===== config.mk =====
export PLATFORM = ihp-sg13g2
export DESIGN_NAME = fsub_round_pack_flat
export DESIGN_NICKNAME = d
export VERILOG_FILES = /design/src/rtl/fsub_round_pack_if.sv /design/src/rtl/fsub_round_pack.sv /design/src/flat_wrapper.sv
export SDC_FILE = /design/constraint.sdc
export NUM_CORES = 1
export LEC_CHECK = 0
export BUFFER_PORTS_ARGS = -buffer_cell sg13g2_buf_2
export CAP_MARGIN = 20
export CORE_MARGIN = 20
export CORE_UTILIZATION = 30
export CTS_BUF_LIST = sg13g2_buf_4
export CTS_CLUSTER_SIZE = 4
export DETAILED_ROUTE_END_ITERATION = 10
export PLACE_DENSITY_LB_ADDON = 0.05
export SYNTH_ARGS = -nofsm -noshare
export SYNTH_HDL_FRONTEND = slang
export SYNTH_SLANG_ARGS = --single-unit

===== constraint.sdc =====
create_clock -name clk -period 1.4 [get_ports clk]
set_input_delay 0.21 -clock clk [delete_from_list [all_inputs] [get_ports clk]]
set_output_delay 0.21 -clock clk [all_outputs]
set_load 0.05 [all_outputs]

===== src/rtl/fsub_round_pack_if.sv =====
// Handshake and data bundle between the subtract stage, this block and its consumer.
// FSUB_STAT_CNT_EN adds the saturating overflow/underflow counters.
interface fsub_round_pack_if;
  logic        in_valid;
  logic        in_ready;
  logic        sign_in;
  logic [24:0] m_in;
  logic        round_in;
  logic [7:0]  exp_big;
  logic [7:0]  norm_shift;
  logic        out_valid;
  logic        out_ready;
  logic [31:0] result;
  logic        ovf;
  logic        unf;
  logic        zero;
`ifdef FSUB_STAT_CNT_EN
  logic [15:0] ovf_cnt;
  logic [15:0] unf_cnt;
`endif

  modport slave (
    input  in_valid, sign_in, m_in, round_in,
    input  exp_big, norm_shift, out_ready,
    output in_ready, out_valid, result,
    output ovf, unf, zero
`ifdef FSUB_STAT_CNT_EN
    , output ovf_cnt, unf_cnt
`endif
  );

  modport master (
    output in_valid, sign_in, m_in, round_in,
    output exp_big, norm_shift, out_ready,
    input  in_ready, out_valid, result,
    input  ovf, unf, zero
`ifdef FSUB_STAT_CNT_EN
    , input ovf_cnt, unf_cnt
`endif
  );
endinterface


===== src/rtl/fsub_round_pack.sv =====
// Round, exponent fix-up and binary32 pack: two-stage valid/ready pipeline.
// FSUB_STAT_CNT_EN enables saturating ovf/unf transfer counters.
module fsub_round_pack #(
  parameter int EXP_W = 8,
  parameter int MAN_W = 23
) (
  input logic             clk,
  input logic             rst,
  fsub_round_pack_if.slave bus
);
  localparam int EW = EXP_W + 2;
  localparam logic signed [EW-1:0] EMAX =
    {2'b00, {EXP_W{1'b1}}};

  logic                 s1_valid_q;
  logic                 s1_sign_q;
  logic                 s1_zero_q;
  logic [MAN_W:0]       s1_frac_q;
  logic signed [EW-1:0] s1_exp_q;

  logic                 s2_valid_q;
  logic [31:0]          s2_res_q;
  logic                 s2_ovf_q;
  logic                 s2_unf_q;
  logic                 s2_zero_q;

  logic                 s1_load;
  logic                 s2_load;
  logic [MAN_W:0]       frac_d;
  logic signed [EW-1:0] exp_d;

  logic                 carry;
  logic signed [EW-1:0] e_f;
  logic [MAN_W-1:0]     frac_f;
  logic [31:0]          res_d;
  logic                 ovf_d;
  logic                 unf_d;
  logic                 zero_d;

  assign s2_load      = !s2_valid_q || bus.out_ready;
  assign s1_load      = !s1_valid_q || s2_load;
  assign bus.in_ready = s1_load;

  assign frac_d = {1'b0, bus.m_in[MAN_W:1]}
                + {{MAN_W{1'b0}}, bus.round_in};
  assign exp_d  = $signed({2'b00, bus.exp_big})
                - $signed({2'b00, bus.norm_shift});

  // Rounding carry renormalizes: fraction wraps to 0, exponent bumps.
  assign carry  = s1_frac_q[MAN_W];
  assign e_f    = s1_exp_q
                + $signed({{(EW-1){1'b0}}, carry});
  assign frac_f = carry ? '0 : s1_frac_q[MAN_W-1:0];

  always_comb begin
    res_d  = '0;
    ovf_d  = 1'b0;
    unf_d  = 1'b0;
    zero_d = 1'b0;
    if (s1_zero_q) begin
      zero_d = 1'b1;
    end else if (e_f <= 0) begin
      res_d = {s1_sign_q, 31'b0};
      unf_d = 1'b1;
    end else if (e_f >= EMAX) begin
      res_d = {s1_sign_q, {EXP_W{1'b1}}, {MAN_W{1'b0}}};
      ovf_d = 1'b1;
    end else begin
      res_d = {s1_sign_q, e_f[EXP_W-1:0], frac_f};
    end
  end

  always_ff @(posedge clk) begin
    if (rst) begin
      s1_valid_q <= 1'b0;
      s1_sign_q  <= 1'b0;
      s1_zero_q  <= 1'b0;
      s1_frac_q  <= '0;
      s1_exp_q   <= '0;
      s2_valid_q <= 1'b0;
      s2_res_q   <= '0;
      s2_ovf_q   <= 1'b0;
      s2_unf_q   <= 1'b0;
      s2_zero_q  <= 1'b0;
    end else begin
      if (s1_load) begin
        s1_valid_q <= bus.in_valid;
        if (bus.in_valid) begin
          s1_sign_q <= bus.sign_in;
          s1_zero_q <= (bus.m_in == '0);
          s1_frac_q <= frac_d;
          s1_exp_q  <= exp_d;
        end
      end
      if (s2_load) begin
        s2_valid_q <= s1_valid_q;
        s2_res_q   <= s1_valid_q ? res_d : '0;
        s2_ovf_q   <= s1_valid_q && ovf_d;
        s2_unf_q   <= s1_valid_q && unf_d;
        s2_zero_q  <= s1_valid_q && zero_d;
      end
    end
  end

  assign bus.out_valid = s2_valid_q;
  assign bus.result    = s2_res_q;
  assign bus.ovf       = s2_ovf_q;
  assign bus.unf       = s2_unf_q;
  assign bus.zero      = s2_zero_q;

`ifdef FSUB_STAT_CNT_EN
  logic        xfer;
  logic [15:0] ovf_cnt_q;
  logic [15:0] ovf_cnt_d;
  logic [15:0] unf_cnt_q;
  logic [15:0] unf_cnt_d;

  assign xfer = s2_valid_q && bus.out_ready;

  always_comb begin
    ovf_cnt_d = ovf_cnt_q;
    unf_cnt_d = unf_cnt_q;
    if (xfer && s2_ovf_q && ovf_cnt_q != 16'hFFFF)
      ovf_cnt_d = ovf_cnt_q + 16'd1;
    if (xfer && s2_unf_q && unf_cnt_q != 16'hFFFF)
      unf_cnt_d = unf_cnt_q + 16'd1;
  end

  always_ff @(posedge clk) begin
    if (rst) begin
      ovf_cnt_q <= '0;
      unf_cnt_q <= '0;
    end else begin
      ovf_cnt_q <= ovf_cnt_d;
      unf_cnt_q <= unf_cnt_d;
    end
  end

  assign bus.ovf_cnt = ovf_cnt_q;
  assign bus.unf_cnt = unf_cnt_q;
`endif
endmodule


===== src/flat_wrapper.sv =====
// flat-port wrapper written by rule: the top's interface ports become plain ports
module fsub_round_pack_flat 
#(
  parameter int EXP_W = 8,
  parameter int MAN_W = 23
)
  (clk, rst, bus_in_valid, bus_sign_in, bus_m_in, bus_round_in, bus_exp_big, bus_norm_shift, bus_out_ready, bus_in_ready, bus_out_valid, bus_result, bus_ovf, bus_unf, bus_zero);
  fsub_round_pack_if bus_i ();
  input logic clk;
  input logic rst;
  input wire logic [$bits(bus_i.in_valid)-1:0] bus_in_valid;
  input wire logic [$bits(bus_i.sign_in)-1:0] bus_sign_in;
  input wire logic [$bits(bus_i.m_in)-1:0] bus_m_in;
  input wire logic [$bits(bus_i.round_in)-1:0] bus_round_in;
  input wire logic [$bits(bus_i.exp_big)-1:0] bus_exp_big;
  input wire logic [$bits(bus_i.norm_shift)-1:0] bus_norm_shift;
  input wire logic [$bits(bus_i.out_ready)-1:0] bus_out_ready;
  output wire logic [$bits(bus_i.in_ready)-1:0] bus_in_ready;
  output wire logic [$bits(bus_i.out_valid)-1:0] bus_out_valid;
  output wire logic [$bits(bus_i.result)-1:0] bus_result;
  output wire logic [$bits(bus_i.ovf)-1:0] bus_ovf;
  output wire logic [$bits(bus_i.unf)-1:0] bus_unf;
  output wire logic [$bits(bus_i.zero)-1:0] bus_zero;
  assign bus_i.in_valid = bus_in_valid;
  assign bus_i.sign_in = bus_sign_in;
  assign bus_i.m_in = bus_m_in;
  assign bus_i.round_in = bus_round_in;
  assign bus_i.exp_big = bus_exp_big;
  assign bus_i.norm_shift = bus_norm_shift;
  assign bus_i.out_ready = bus_out_ready;
  assign bus_in_ready = bus_i.in_ready;
  assign bus_out_valid = bus_i.out_valid;
  assign bus_result = bus_i.result;
  assign bus_ovf = bus_i.ovf;
  assign bus_unf = bus_i.unf;
  assign bus_zero = bus_i.zero;
  fsub_round_pack #(.EXP_W(EXP_W), .MAN_W(MAN_W)) u_core (.clk(clk), .rst(rst), .bus(bus_i));
endmodule

==> metrics.md <==
| Metric | Value |
|---|---|
| Multi-input gate area | `3224 sq um` |
| Number of diodes | `0` |
| Share of layout cells above drive strength 1 | `0.1806` |
| Synth area leaders | `dfrbpq_1 50%, nor2_1 7.9%, a22oi_1 4.8%` |
| Cts bufs inserted | `17` |
| Drt first pass iters | `4` |
| Post-synth top area cell | `dfrbpq_1` |
| Final WL | `15.76 mm` |
| Tightest Hold Check Type | `in2reg` |
| Crit share post-route | `0.9017` |
| Min Tclk post-route | `1262 ps` |
| I/O pins | `84` |
| Cells after Synth | `452` |
| Initial core utilization | `0.3135` |
| Setup violations, final | `0` |
| Place WS | `-65.94 ps` |
| Critical path launch point type | `flop` |
| Vias | `3,530` |
| Crit Path Class | `reg2reg` |
| GRT Residual Overflow | `0` |
| Top-area cell type share of the netlist area | `0.4985` |
| Commonest non-fill, non-tap cell in the layout | `buf_2` |
| Post-synthesis sequential area ratio | `0.4985` |
| Max-slew violations | `0` |
| Avg Synthesized Cell Area | `15.66 sq um` |
| CTS tree | `built` |
| Clock transition at path regs | `50 ps` |
| Htree depth | `4` |
| Metal2 Wirelength | `7.731 mm` |
| Rel. slew slack | `0.9070` |
| Worst slew pin tran | `233.1 ps` |
| Synthesized flop and latch total | `72` |
| CTS max path bufs | `2` |
| Placeable Area | `22,570 sq um` |
| Synth-to-layout area growth | `25.05%` |
| Net Sw Power | `0.0008141 W` |
| Reg power frac | `0.674` |
| FMAX | `0.7922 GHz` |
| Max-fanout violation count | `1` |
| Reg area | `3527 sq um` |
| Largest stage delay on the critical path | `220 ps` |
| Int Pwr | `0.003518 W` |
| Fillers | `1,493` |
| CP required | `1560 ps` |
| Initial antenna violation count | `0` |
| First-pass GRT wire length | `24.95 mm` |
| Metal3 Wirelength | `7.983 mm` |
| Clock Power Share | `0.223` |
| Fin nets | `700` |
| Worst-path cell chain | `inv_1 -> nor3_2 -> nor2b_1 -> and2_1 -> and2_1 -> buf_2 -> a22oi_1 -> nor2_1` |
| Vias in the first global route | `3,851` |
| Yosys cell types | `32` |
| Post-DRT Antenna Nets | `0` |
| RSZ-0062 raised after global routing | `no` |
| CTS Root Cell | `buf_4` |
| PwrDens | `489.6 nW/um^2` |
| Routed len/inst | `23.91 microns` |
| CP Capture Type | `flop` |
| Synth Warn # | `1` |
| Placement Rows | `39` |
| Netlist Area Pre-Place | `7076 sq um` |
| Number of vias per cell | `5.357` |
| Critical Path Fanout Max | `7` |
| Clock Latency Late Sink | `300 ps` |
| Leak | `877.8 nW` |
| Crit-path slowest cell | `dfrbpq_1` |
| DR DRC count | `0` |
| GP Congestion | `0.5277` |
| Worst endpoint data arrival time | `1430 ps` |
| Die H | `193.6 microns` |
| Most frequent cells in the layout | `95 x buf_2, 77 x nor2_1, 72 x dfrbpq_1, 72 x tiehi, 47 x buf_1` |
| Status | `complete, but fails checks` |
| IO Port Bufs | `83` |
| Metal4 WL | `42 microns` |
| Final worst slack | `137.7 ps` |
| Sw Share | `0.1879` |
| Peak VDD IR | `5.592 mV` |
| Setup TNS | `0 ps` |
| Hold Vio Cnt, Final | `0` |
| Failing checks | `max-fanout violations` |
| Overall Global Routing Usage | `0.05952` |
| Largest net degree at the start of global routing | `17` |
| Tapcells | `0` |
| Post-CTS Hold Buffers | `0` |
| Die area | `37,470 sq um` |
| Comb power frac | `0.103` |
| Ys flop type | `dfrbpq_1` |
| Initial DRC Count | `112` |
| Die width | `193.6 microns` |
| CTS Sinks | `72` |
| Max-Cap Viols | `0` |
| Detailed Place HPWL | `12.85 mm` |
| Clk_skew | `10.11 ps` |
| CP most frequent cell | `and2_1` |
synthesized netlist by cell type (2+ instances only):
master,count
nor4_1,6
dfrbpq_1,72
and4_1,5
nand2_1,34
mux2_1,2
buf_8,2
a22oi_1,31
a221oi_1,2
a21oi_1,33
xor2_1,12
xnor2_1,20
or2_1,2
nor2_1,77
and2_1,7
buf_2,3
and3_1,4
o21ai_1,23
nand2b_1,9
nand4_1,3
nor3_1,30
buf_1,27
or3_1,2
nor2b_1,12
nand3_1,19
inv_1,8
cell type report:
| class | instances | area share |
|---|---|---|
| Clock buffer | 17 | 0.02789 |
| Clock inverter | 8 | 0.004921 |
| Inverter | 8 | 0.004921 |
| Multi-Input combinational cell | 338 | 0.3644 |
| Sequential cell | 72 | 0.3986 |
| Tie cell | 72 | 0.05905 |
| Timing Repair Buffer | 144 | 0.1403 |
worst max-delay path: cells and delay by family (launching register included):
| family | cells | cell delay [ps] |
|---|---|---|
| buf+inv | 2 | 210 |
| compound gates | 1 | 80 |
| simple gates | 5 | 630 |
| flops | 1 | 220 |
per-layer routing:
metal / track usage / up-vias / share of wire
Metal5: 0 / - / 0
Metal4: 0 / 0 / 0.0027
Metal3: 0.1086 / 14 / 0.51
Metal2: 0.1314 / 1568 / 0.49
Metal1: - / 1948 / -
power by group through the flow:
stage | registers (W) | clock network [W] | logic [W]
after global placement | 0.00296 | 0 | 0.000444
after CTS | 0.00292 | 0.00100 | 0.000447
after global routing | 0.00293 | 0.00109 | 0.000511
after detailed placement | 0.00296 | 0 | 0.000445
final | 0.00292 | 0.000964 | 0.000448
after floorplan | 0.00297 | 0 | 0.000258
registers in the layout (all words and copies together) (netlist names):
register and count:
u_core.s1_valid_q 1, u_core.bus.out_valid 1, u_core.bus.result 32, u_core.bus.unf 1, u_core.bus.zero 1, u_core.s1_zero_q 1
u_core.s1_exp_q 9, u_core.s1_frac_q 24, u_core.s1_sign_q 1, u_core.bus.ovf 1
metrics by stage:
step / cells / power (W) / util / hold slack [ps] / cell area (sq um)
after floorplan: 523 / 0.003225 / - / 278.1 / 7611
after global placement: 632 / 0.003400 / 0.3783 / 285.3 / 8539
after detailed placement: 632 / 0.003401 / 0.3783 / 286.8 / 8539
after CTS: 657 / 0.004372 / 0.3911 / 73.91 / 8829
after global routing: 659 / 0.004523 / 0.3920 / 67.78 / 8849
final: 659 / 0.004333 / 0.3920 / 90.11 / 8849
what timing repair did:
| item | in CTS | in global routing |
|---|---|---|
| setup buffers | 0 | 2 |
| setup endpoints to repair | 0 | 23 |
| resized for setup | 0 | 3 |
final timing paths:
check	start	slack, ps	to	depth (start not counted)
setup reg to reg	u_core.s1_valid_q	140	u_core.bus.result[16]	8
setup / recovery	u_core.s1_valid_q	140	u_core.bus.result[16]	8
hold / removal	bus_sign_in	90	u_core.s1_sign_q	3
hold reg to reg	u_core.bus.ovf	300	u_core.bus.ovf	2
cells by family (layout without fill, tap and decap cells):
| logic type | after synthesis | count (layout) | synth area share |
|---|---|---|---|
| and+or+nand+nor | 213 | 213 | 0.2559 |
| AOI/OAI and AO/OA | 91 | 91 | 0.1273 |
| DFF | 72 | 72 | 0.4985 |
| buffers and inverters | 41 | 177 | 0.04642 |
| muxes | 2 | 2 | 0.005129 |
| xor gates and xnor gates | 32 | 32 | 0.06565 |
| other | 1 | 72 | 0.001026 |
(Power assumes the default switching activity.)
